==> src/rtl/idelay_eye_scan.sv <==
// IDELAY eye scanner: steps an IDELAY lane across its tap range, counts comparator
// errors at each tap and parks the lane at the centre of the widest good run.
module idelay_eye_scan #(
  parameter int STEP          = 8,
  parameter int MAX_TAP       = 511,
  parameter int SETTLE_CYCLES = 16,
  parameter int WINDOW_LOG2   = 10,
  parameter int ERR_THRESH    = 0,
  parameter int TIMEOUT       = 4096
) (
  input  logic        clk160,
  input  logic        rstb,
  input  logic        start,
  input  logic        err_flag,
  input  logic        delay_ready,
  output logic [8:0]  delay_target,
  output logic        busy,
  output logic        done,
  output logic        scan_fail,
  output logic [8:0]  eye_center,
  output logic [6:0]  eye_width,
  output logic        tap_strobe,
  output logic [8:0]  tap_index,
  output logic [15:0] tap_err_count
);

  localparam int WIN_CYCLES = 1 << WINDOW_LOG2;
  localparam int TMR_MAX_A  = (TIMEOUT > WIN_CYCLES) ? TIMEOUT : WIN_CYCLES;
  localparam int TMR_MAX    = (TMR_MAX_A > SETTLE_CYCLES) ? TMR_MAX_A : SETTLE_CYCLES;
  localparam int TMR_W      = $clog2(TMR_MAX + 1);

  localparam logic [TMR_W-1:0] TIMEOUT_LAST = TMR_W'(TIMEOUT - 1);
  localparam logic [TMR_W-1:0] SETTLE_LAST  = TMR_W'(SETTLE_CYCLES - 1);
  localparam logic [TMR_W-1:0] WIN_LAST     = TMR_W'(WIN_CYCLES - 1);

  typedef enum logic [3:0] {
    IDLE,
    SET,
    WAIT_READY,
    SETTLE,
    COUNT,
    EVAL,
    FINAL_SET,
    FINAL_WAIT,
    DONE
  } state_t;

  state_t state, state_nxt;

  logic [TMR_W-1:0] tmr;
  logic [15:0]      err_cnt;
  logic [15:0]      cnt_inc;
  logic [8:0]       tap;
  logic [8:0]       restore_tap;
  logic [8:0]       cur_start;
  logic [8:0]       best_start;
  logic [9:0]       cur_len;
  logic [9:0]       best_len;

  logic [9:0]       next_tap;
  logic             last_tap;
  logic             tap_good;
  logic [9:0]       run_len_new;
  logic [8:0]       run_start_new;
  logic [9:0]       close_len;
  logic [8:0]       close_start;
  logic             do_close;
  logic             wait_expired;
  logic [15:0]      center_off;
  logic [8:0]       center_calc;

  // Run bookkeeping for the tap being evaluated. A bad tap closes the previous
  // run; the last tap also closes whatever run is still open, including itself.
  always_comb begin
    cnt_inc       = (err_flag && (err_cnt != 16'hFFFF)) ? err_cnt + 16'd1 : err_cnt;
    next_tap      = {1'b0, tap} + 10'(STEP);
    last_tap      = next_tap > 10'(MAX_TAP);
    tap_good      = err_cnt <= 16'(ERR_THRESH);
    run_len_new   = tap_good ? cur_len + 10'd1 : 10'd0;
    run_start_new = (tap_good && (cur_len == 10'd0)) ? tap : cur_start;
    close_len     = tap_good ? run_len_new : cur_len;
    close_start   = tap_good ? run_start_new : cur_start;
    do_close      = !tap_good || last_tap;
    wait_expired  = !delay_ready && (tmr == TIMEOUT_LAST);
    center_off    = ((16'(best_len) - 16'd1) * 16'(STEP)) >> 1;
    center_calc   = 9'(16'(best_start) + center_off);
  end

  always_ff @(posedge clk160 or negedge rstb) begin
    if (!rstb) state <= IDLE;
    else       state <= state_nxt;
  end

  always_comb begin
    state_nxt  = state;
    busy       = (state != IDLE);
    done       = (state == DONE);
    tap_strobe = (state == EVAL);
    case (state)
      IDLE:       if (start) state_nxt = SET;
      SET:        state_nxt = WAIT_READY;
      WAIT_READY: begin
        if (delay_ready)       state_nxt = SETTLE;
        else if (wait_expired) state_nxt = DONE;
      end
      SETTLE:     if (tmr == SETTLE_LAST) state_nxt = COUNT;
      COUNT:      if (tmr == WIN_LAST) state_nxt = EVAL;
      EVAL:       state_nxt = last_tap ? FINAL_SET : SET;
      FINAL_SET:  state_nxt = FINAL_WAIT;
      FINAL_WAIT: if (delay_ready || wait_expired) state_nxt = DONE;
      DONE:       state_nxt = IDLE;
      default:    state_nxt = IDLE;
    endcase
  end

  // One shared timer covers the ready timeout, the settle gap and the count window.
  always_ff @(posedge clk160 or negedge rstb) begin
    if (!rstb) begin
      tmr           <= '0;
      err_cnt       <= 16'd0;
      tap           <= 9'd0;
      restore_tap   <= 9'd0;
      cur_start     <= 9'd0;
      cur_len       <= 10'd0;
      best_start    <= 9'd0;
      best_len      <= 10'd0;
      delay_target  <= 9'd0;
      scan_fail     <= 1'b0;
      eye_center    <= 9'd0;
      eye_width     <= 7'd0;
      tap_index     <= 9'd0;
      tap_err_count <= 16'd0;
    end else begin
      case (state)
        IDLE: begin
          if (start) begin
            restore_tap  <= delay_target;
            tap          <= 9'd0;
            delay_target <= 9'd0;
            cur_start    <= 9'd0;
            cur_len      <= 10'd0;
            best_start   <= 9'd0;
            best_len     <= 10'd0;
            scan_fail    <= 1'b0;
          end
        end
        SET: tmr <= '0;
        WAIT_READY, FINAL_WAIT: begin
          if (delay_ready)       tmr <= '0;
          else if (wait_expired) scan_fail <= 1'b1;
          else                   tmr <= tmr + TMR_W'(1);
        end
        SETTLE: begin
          if (tmr == SETTLE_LAST) begin
            tmr     <= '0;
            err_cnt <= 16'd0;
          end else begin
            tmr <= tmr + TMR_W'(1);
          end
        end
        COUNT: begin
          err_cnt <= cnt_inc;
          tmr     <= tmr + TMR_W'(1);
          if (tmr == WIN_LAST) begin
            tap_index     <= tap;
            tap_err_count <= cnt_inc;
          end
        end
        EVAL: begin
          cur_len   <= run_len_new;
          cur_start <= run_start_new;
          if (do_close && (close_len > best_len)) begin
            best_len   <= close_len;
            best_start <= close_start;
          end
          if (!last_tap) begin
            tap          <= next_tap[8:0];
            delay_target <= next_tap[8:0];
          end
        end
        FINAL_SET: begin
          tmr <= '0;
          if (best_len != 10'd0) begin
            eye_center   <= center_calc;
            eye_width    <= (best_len > 10'd127) ? 7'd127 : best_len[6:0];
            delay_target <= center_calc;
          end else begin
            scan_fail    <= 1'b1;
            delay_target <= restore_tap;
          end
        end
        default: ;
      endcase
    end
  end

endmodule

==> config.mk <==
export PLATFORM = ihp-sg13g2
export DESIGN_NAME = idelay_eye_scan
export DESIGN_NICKNAME = d
export VERILOG_FILES = /design/src/rtl/idelay_eye_scan.sv
export SDC_FILE = /design/constraint.sdc
export NUM_CORES = 1
export LEC_CHECK = 0
export CAP_MARGIN = 25
export CORE_ASPECT_RATIO = 1.2
export CORE_MARGIN = 25
export CORE_UTILIZATION = 40
export CTS_CLUSTER_DIAMETER = 80
export DETAILED_ROUTE_END_ITERATION = 10
export DONT_BUFFER_PORTS = 1
export PLACE_DENSITY = 0.64
export SETUP_SLACK_MARGIN = 0.4
export SYNTH_ARGS = -nofsm -noshare
export SYNTH_HDL_FRONTEND = slang
export SYNTH_SLANG_ARGS = --single-unit
==> constraint.sdc <==
create_clock -name clk160 -period 2.71 [get_ports clk160]
set_clock_uncertainty 0.2 [all_clocks]
set_input_delay 0 -clock clk160 [delete_from_list [all_inputs] [get_ports clk160]]
set_output_delay 0 -clock clk160 [all_outputs]
set_load 0.02 [all_outputs]
==> impl_metrics.toml, run 1 <==
[layout]
drive_gt1_share_pct = 10.9
finalInstanceArea_um2 = 15900
nets = 981
mostFrequentLayoutCell = "dfrbpq_1"
final_cell_mix = "120 x dfrbpq_1, 107 x o21ai_1, 98 x nand2_1"
utilization_pct = 45.2
area_growth_pct = 11.2
diodes = 0

[route]
first_iter_violations = 390
vias = 6489
postRouteAntennaNets = 0
wl_metal4_um = 930
routed_wl_um = 27400
via_per_inst = 6.62
remaining_drc_errors = 0
dr.pass1.iters = 5
routedLengthmetal2_um = 14500
metal3_length_um = 12000
post_drt_wl_per_cell_um = 28.0

[run]
maxCapViolCount = 0

[sta]
max_freq_mhz = 427
hold_viol = 0
drv_slew = 0
tightestPinTransition_ns = 0.518
rsz0062_at_grt = "true"
setup_viol = 0
slew_headroom_pct = 79.3
post-route-period-util_pct = 86.4
fanout_violations = 2
min_period_ns = 2.34
tns_ns = 0

[synth]
synth_comb_area_leader = "simple AND/OR/NAND/NOR gates"
ys_ff_latch = 134
avgSynthCellArea_um2 = 15.6
yosysSeqAreaShare_pct = 46.0
yosysWarnings = 1
syn_area_um2 = 14300
synth_simple_gate_area_share_pct = 20.5
synthFlopType = "dfrbpq_1"
syn_inst = 914
ys_types = 35
synth_compound_area_share_pct = 16.5
synthMuxAreaShare_pct = 4.07
synth_xor_area_share_pct = 4.38

[global_routing]
antenna_found_initial = 0
grt_pass1_vias = 6336
grt.total_usage_pct = 6.32
gr-total-overflow = 0
grt_max_degree = 135
grt_pass1_wl_um = 41600

[worst_setup_path]
arrival_ns = 2.39
rrSetupSlack_ns = 0.37
worstSetupPathType = "flip-flop to flip-flop"
start_kind = "flip-flop"
worstPathRequired_ns = 2.76
crit_fanout = 8
end_kind = "flip-flop"

[place]
io_buffers = 0
gp_congestion = 0.477
placed_area_um2 = 13800
detailedPlacementHpwl_um = 19600

[power_and_ir_drop]
leakagePower_nw = 1300
power_density_nw_per_um2 = 361
total_power_w = 0.00573
peakVddDrop_uv = 5520

[clocking]
clockBufferDepth = 3
tritoncts = "built"
cts-htree-levels = 5
path_clk_slew_ns = 0.03
clock_sinks = 134
insertion_delay_ns = 0.37
cts_root_buffer = "buf_8"
cts_made_buffers = 49

[run_status]
violations = "fanout limit"
status = "finished, violations left"

[floorplanning]
start_util_pct = 40.7
pin_count = 59
core_region_area_um2 = 35100
nWellTaps = 0
rows = 54
dieArea_um2 = 57100
die_x_um = 222
die_y_um = 257

[hold_path]
hp-class = "flip-flop to flip-flop"
## worst paths after layout
kind / endpoint / startpoint / cells after the start
worst min register to register: cur_start[0]$_DFFE_PN0P_ / cur_start[0]$_DFFE_PN0P_ / 1
worst min-delay path: cur_start[0]$_DFFE_PN0P_ / cur_start[0]$_DFFE_PN0P_ / 1
worst max-delay path: best_len[4]$_DFFE_PN0P_ / err_cnt[8]$_DFFE_PN0P_ / 12
max in group asynchronous: best_start[0]$_DFFE_PN0P_ / rstb / 2
worst max register to register: best_len[4]$_DFFE_PN0P_ / err_cnt[8]$_DFFE_PN0P_ / 12
min in group asynchronous: tap_err_count[3]$_DFFE_PN0P_ / rstb / 2
## registers in the layout, summed over array words and instances, names as in the netlist, 4 cells and up
register / flops
err_cnt: 16
tap_err_count: 16
tmr: 13
best_len: 10
cur_len: 10
best_start: 9
cur_start: 9
delay_target: 9
eye_center: 9
restore_tap: 9
eye_width: 7
tap: 6
tap_index: 6
state: 4
## cell families after synthesis
| logic type | count (synthesis) |
|---|---|
| flip-flops | 134 |
| other | 1 |
| multiplexers | 32 |
| buffers and inverters | 133 |
| XOR/XNOR | 43 |
| AO/OA/AOI/OAI | 238 |
| AND/OR/NAND/NOR | 333 |
## metal layers
layer	share of wire, %	GRT usage [%]	vias up
Metal1	-	-	3344
Metal2	53	15.7	2995
Metal3	44	10.0	147
Metal4	3.4	0.115	3
Metal5	0.077	0	-
## power breakdown
group	switching [W]	internal (W)	total (W)
Clock	0.000728	0.00175	0.00248
Sequential	0.0000497	0.00274	0.00279
Combinational	0.000304	0.000153	0.000457
## per-stage QoR
stage	instances	hold slack [ns]	setup WS (ns)
2_1_floorplan	916	-0.103	0.616
6_report	980	0.0684	0.368
3_3_place_gp	886	-0.0577	0.273
4_1_cts	952	-0.429	0.396
3_5_place_dp	886	-0.0621	0.192
5_1_grt	980	0.0818	0.257
## cell usage after synthesis, drive strengths merged (7+ instances only)
| cell type | n | area [um2] |
|---|---|---|
| nor2 | 75 | 552 |
| a22oi | 19 | 206 |
| nor3 | 22 | 207 |
| nand4 | 14 | 152 |
| inv | 33 | 180 |
| buf | 100 | 1020 |
| o21ai | 107 | 971 |
| nand2b | 7 | 63.5 |
| xnor2 | 32 | 464 |
| a21oi | 72 | 664 |
| nor4 | 14 | 196 |
| a21o | 34 | 432 |
| or2 | 9 | 81.6 |
| dfrbpq | 134 | 6560 |
| nor2b | 11 | 99.8 |
| mux2 | 32 | 581 |
| xor2 | 11 | 160 |
| nand2 | 100 | 729 |
| nand3 | 30 | 272 |
| and3 | 14 | 178 |
| and2 | 25 | 227 |
## cell type report
cell class                      instances  area [um2]
Multi-Input combinational cell        646        6550
Timing Repair Buffer                  109         983
Clock buffer                           49        1500
Inverter                               33         180
Fill cell                            2084       19200
Clock inverter                          6        32.7
Tie cell                                3        21.8
Sequential cell                       134        6590
## repair_timing
item	in CTS	in global routing
endpoints found under the hold margin	187	134
pin swaps	12	25
cloned	0	0
hold buffers	4	2
setup buffers	7	26
gates resized for setup	10	38
setup endpoints to repair	19	63
## worst max-delay path, stage by stage, from the launching register on
cell and delay (ns):
dfrbpq_2 0.19, nor4_2 0.19, and4_2 0.30, buf_8 0.11
o21ai_1 0.05, a221oi_1 0.26, a21o_1 0.18, nand4_1 0.16
buf_1 0.11, nor2_2 0.06, o21ai_1 0.13, buf_2 0.15
a21o_1 0.13
No activity file was read; power rests on OpenSTA's default activity.
==> run 2: changes to the inputs <==
--- a/constraint.sdc
+++ b/constraint.sdc
@@ -3,3 +3,3 @@
 set_input_delay 0 -clock clk160 [delete_from_list [all_inputs] [get_ports clk160]]
 set_output_delay 0 -clock clk160 [all_outputs]
-set_load 0.02 [all_outputs]
+set_load 0.1 [all_outputs]
==> run 2 against run 1 <==
Final cell count stayed put. Hold slack better by 0.0028 ns. Design area is 0.92% higher. Count of clock-buffer cells in the layout stayed put. Sequential cell count stayed put. First-iteration DRC count is 6.2% higher. Combinational power is 10% higher. Wire length is 0.69% higher. Global-route usage hardly changed. Clock power hardly changed. Largest power group unchanged. The flow still finishes with violations (fanout limit). Sequential power hardly changed. Utilization is 0.41 points higher. Highest routed layer unchanged.
==> impl_metrics.toml, run 2 (synthesis gave the netlist of run 1 again) <==
[clocking]
cts-htree-levels = 5
cts_root_buffer = "buf_8"
tritoncts = "built"
path_clk_slew_ns = 0.03
insertion_delay_ns = 0.37
clock_sinks = 134
clockBufferDepth = 3
cts_made_buffers = 49

[global_routing]
grt_max_degree = 135
antenna_found_initial = 0
gr-total-overflow = 0
grt_pass1_vias = 6294
grt_pass1_wl_um = 42100
grt.total_usage_pct = 6.37

[layout]
area_growth_pct = 12.2
mostFrequentLayoutCell = "dfrbpq_1"
drive_gt1_share_pct = 11.9
top_regs = "err_cnt: 16 flops, tap_err_count: 16 flops, tmr: 13 flops"
nets = 981
utilization_pct = 45.6
diodes = 0
n_fill_cell = 2074
final_cell_mix = "123 x dfrbpq_1, 107 x o21ai_1, 94 x nand2_1"

[worst_setup_path]
end_kind = "flip-flop"
cp_slowest_cell = "and4_2"
start_kind = "flip-flop"
slowest_delay_ns = 0.27
worstPathRequired_ns = 2.76
path_cells = "nor4_2, and4_2, nand4_1, and2_2, a221oi_1, nand2_2, or3_2, o21ai_1, a21o_1"
arrival_ns = 2.37
crit_buf_inv = 0
crit_fanout = 7
critPathTopFamily = "simple AND/OR/NAND/NOR gates"
worstSetupPathType = "flip-flop to flip-flop"

[sta]
tns_ns = 0
hold_viol = 0
setup_viol = 0
rsz0062_at_grt = "true"
tightestPinTransition_ns = 0.514
whs_ns = 0.0712
post-route-period-util_pct = 85.7
max_freq_mhz = 431
fanout_violations = 2
setup_ws_ns = 0.388
drv_slew = 0
min_period_ns = 2.32
slew_headroom_pct = 79.5

[power_and_ir_drop]
total_power_w = 0.00580
leakagePower_nw = 1290
peakVddDrop_uv = 4930
power_density_nw_per_um2 = 362

[route]
vias = 6486
first_iter_violations = 414
metal3_length_um = 12100
postRouteAntennaNets = 0
routed_wl_um = 27600
remaining_drc_errors = 0
routedLengthmetal2_um = 14600
wl_metal4_um = 926
dr.pass1.iters = 5
post_drt_wl_per_cell_um = 28.2
via_per_inst = 6.62

[run_status]
violations = "fanout limit"
status = "finished, violations left"

[place]
io_buffers = 0
detailedPlacementHpwl_um = 19100
dp_worst_setup_slack_ns = 0.233
gp_congestion = 0.484

[run]
maxCapViolCount = 0

[floorplanning]
rows = 54
die_x_um = 222
dieArea_um2 = 57100
nWellTaps = 0
core_region_area_um2 = 35100
pin_count = 59
die_y_um = 257
start_util_pct = 40.7

[hold_path]
hp-class = "flip-flop to flip-flop"
run 2: cell count changes in the layout (fill, tap and decap cells not counted), moves of 3 or more:
cell      change
nand2_1       -4
dfrbpq_1      +3
nand2_2       +4
buf_8         +3
buf_2         -3
buf_1         -3
dfrbpq_2      -3
run 2: cell type report:
type / instances / area, um2 / share of cell area [%]
flip-flops and latches: 134 / 6580 / 41.1
inverters: 33 / 180 / 1.12
clock buffers: 49 / 1500 / 9.40
repair buffers: 109 / 1110 / 6.94
clock inverters: 6 / 32.7 / 0.204
tie cells: 3 / 21.8 / 0.136
multi-input cells: 646 / 6580 / 41.1
run 2: power breakdown:
part | switching, W | internal (W)
logic | 0.000345 | 0.000158
clock network | 0.000735 | 0.00175
registers | 0.0000742 | 0.00274
run 2: stage by stage:
stage / std cells / instance area [um2]
2_1_floorplan: 916 / 14300
3_3_place_gp: 883 / 13800
3_5_place_dp: 883 / 13800
4_1_cts: 952 / 15500
5_1_grt: 980 / 16000
6_report: 980 / 16000
run 2: final timing paths:
check	startpoint	endpoint	slack [ns]	cells past startpoint
max	err_cnt[14]$_DFFE_PN0P_	best_start[2]$_DFFE_PN0P_	0.39	9
min reg2reg	cur_start[1]$_DFFE_PN0P_	cur_start[1]$_DFFE_PN0P_	0.07	1
max reg2reg	err_cnt[14]$_DFFE_PN0P_	best_start[2]$_DFFE_PN0P_	0.39	9
max in group asynchronous	rstb	tap_index[6]$_DFFE_PN0P_	1.95	2
min	cur_start[1]$_DFFE_PN0P_	cur_start[1]$_DFFE_PN0P_	0.07	1
min in group asynchronous	rstb	tap_err_count[1]$_DFFE_PN0P_	0.21	2
run 2: worst register-to-register path: stages (launching register included):
cell      delay, ns
dfrbpq_1       0.22
nor4_2         0.18
and4_2         0.27
nand4_1        0.18
and2_2         0.15
a221oi_1       0.24
nand2_2        0.15
or3_2          0.26
o21ai_1        0.21
a21o_1         0.15
run 2: timing repair:
action,in CTS,in global routing
endpoints found under the setup margin,20,51
setup buffers,10,26
hold buffers,4,2
pin swaps,12,29
hold endpoints to repair,182,134
gates resized for setup,11,54
cloned,0,0
run 2: metal layers:
| metal | up-vias | share of wire (%) | track usage [%] |
|---|---|---|---|
| Metal1 | 3341 | - | - |
| Metal2 | 2986 | 53 | 16.0 |
| Metal3 | 157 | 44 | 10.0 |
| Metal4 | 2 | 3.4 | 0.0384 |
| Metal5 | - | 0.025 | 0 |
==> run 3: changes to the inputs <==
CELL_PAD_IN_SITES_DETAIL_PLACEMENT = 0   (was default)
CELL_PAD_IN_SITES_GLOBAL_PLACEMENT = 1   (was default)
PLACE_DENSITY = 0.75   (was 0.64)
==> run 3 against run 2 <==
The run ends with hold timing, fanout limit unresolved. Sequential cell count unchanged. Critical endpoint is now best_start[0]$_DFFE_PN0P_. Clock power about the same. Die area unchanged. Total power decreased by 0.78%. Via count decreased by 0.99%. Utilization decreased by 0.65 points. Critical path type unchanged. Sequential power about the same. Largest power group unchanged. Hold slack got worse by 0.52 ns.
==> impl_metrics.toml, run 3 (synthesis gave the netlist of run 1 again) <==
[run_status]
status = "finished, violations left"
violations = "hold timing, fanout limit"

[clocking]
tritoncts = "built"
cts_root_buffer = "buf_8"
insertion_delay_ns = 0.37
cts_made_buffers = 49
clock_sinks = 134
cts-htree-levels = 5
path_clk_slew_ns = 0.03
ctsHoldBuffers = 3
clockBufferDepth = 3

[global_routing]
grtUsagemetal3_pct = 9.85
antenna_found_initial = 0
grt_pass1_wl_um = 42300
grt_max_degree = 135
grt_pass1_vias = 6527
gr-total-overflow = 0
grt.total_usage_pct = 6.34
grtUsagemetal4_pct = 0.130
global_route.peak_usage_layer = "Metal2"
metal2_usage_pct = 16.0

[route]
vias = 6422
post_drt_wl_per_cell_um = 27.9
dr.pass1.iters = 4
first_iter_violations = 306
routed_wl_um = 27400
postRouteAntennaNets = 0
remaining_drc_errors = 0
via_per_inst = 6.53

[place]
placed_area_um2 = 13800
detailedPlacementHpwl_um = 19500
io_buffers = 0
gp_congestion = 0.476

[power_and_ir_drop]
leakagePower_nw = 1300
power_density_nw_per_um2 = 365
peakVddDrop_uv = 6810

[layout]
drive_gt1_share_pct = 10.8
area_growth_pct = 10.6
finalInstanceArea_um2 = 15800
n_fill_cell = 2105
mostFrequentLayoutCell = "dfrbpq_1"
nets = 984
diodes = 0
final_cell_mix = "123 x dfrbpq_1, 107 x o21ai_1, 98 x nand2_1"
top_regs = "err_cnt: 16 flops, tap_err_count: 16 flops, tmr: 13 flops"

[sta]
rsz0062_at_grt = "true"
drv_slew = 0
slew_headroom_pct = 78.9
whs_ns = -0.445
tightestPinTransition_ns = 0.528
post-route-period-util_pct = 82.1
max_freq_mhz = 450
setup_viol = 0
min_period_ns = 2.22
tns_ns = 0
hold_viol = 134
fanout_violations = 1

[worst_setup_path]
arrival_ns = 2.28
crit_path_end = "best_start[0]$_DFFE_PN0P_"
crit_fanout = 7
reg2reg_depth = 12
worstPathRequired_ns = 2.76
rrSetupSlack_ns = 0.49
rr_endpoint = "best_start[0]$_DFFE_PN0P_"
slowest_delay_ns = 0.24
start_kind = "flip-flop"
worstSetupStartpoint = "err_cnt[7]$_DFFE_PN0P_"
r2r-start = "err_cnt[7]$_DFFE_PN0P_"
end_kind = "flip-flop"
path_depth = 12
critPathTopFamily = "compound AO/OA/AOI/OAI gates"
path_cells = "nor4_2, and4_2, buf_8, buf_2, nand2_2, a221oi_1, a21o_1, a221oi_1, buf_2, or3_1, o21ai_1, a21o_1"
worstSetupPathType = "flip-flop to flip-flop"
crit_buf_inv = 3
cp_slowest_cell = "and4_2"

[floorplanning]
nWellTaps = 0
dieArea_um2 = 57100
start_util_pct = 40.7
die_y_um = 257
core_region_area_um2 = 35100
pin_count = 59
die_x_um = 222
rows = 54

[hold_path]
hp-class = "input pin to asynchronous set/reset pin"

[run]
maxCapViolCount = 0
run 3: per-stage QoR:
step | setup slack (ns) | utilization [%] | hold WS (ns) | power, W | std cells
4_1_cts | 0.401 | 44.0 | -0.346 | 0.00576 | 949
3_5_place_dp | 0.244 | 39.3 | -0.0621 | 0.00327 | 887
6_report | 0.486 | 45.0 | -0.445 | 0.00576 | 983
2_1_floorplan | 0.616 | - | -0.103 | 0.00321 | 916
5_1_grt | 0.370 | 45.0 | -0.351 | 0.00592 | 983
3_3_place_gp | 0.285 | 39.3 | -0.0610 | 0.00327 | 887
run 3: power breakdown:
group / internal [W] / switching [W]
Sequential: 0.00274 / 0.0000700
Clock: 0.00175 / 0.000734
Combinational: 0.000149 / 0.000313
Total: 0.00464 / 0.00112
run 3: how the worst min path moves through the flow:
| stage | end | slack, ns |
|---|---|---|
| 2_1_floorplan | best_len[0]$_DFFE_PN0P_ | -0.10 |
| 6_report | tmr[2]$_DFFE_PN0P_ | -0.44 |
| 3_3_place_gp | err_cnt[0]$_DFFE_PN0P_ | -0.06 |
| 4_1_cts | tmr[2]$_DFFE_PN0P_ | -0.35 |
| 5_1_grt | tmr[2]$_DFFE_PN0P_ | -0.35 |
| 3_5_place_dp | err_cnt[0]$_DFFE_PN0P_ | -0.06 |
run 3: final cells by class:
type,instances,area (um2),share of cell area (%)
clock buffer,49,1500,9.53
clock inverter,6,32.7,0.207
inverter,33,180,1.14
multi-input combinational,646,6520,41.3
sequential,134,6580,41.7
tie,3,21.8,0.138
timing repair buffer,112,938,5.94
run 3: per-layer routing:
| layer | routed length, um | part of all wire (%) |
|---|---|---|
| Metal5 | 0 | 0 |
| Metal4 | 830 | 3.0 |
| Metal3 | 11700 | 43 |
| Metal2 | 14900 | 54 |
run 3: what timing repair did:
item	CTS	global route
setup buffers	4	34
endpoints found under the setup margin	18	47
gates cloned	0	0
gates resized for setup	10	34
hold endpoints to repair	191	134
pin swaps	9	26
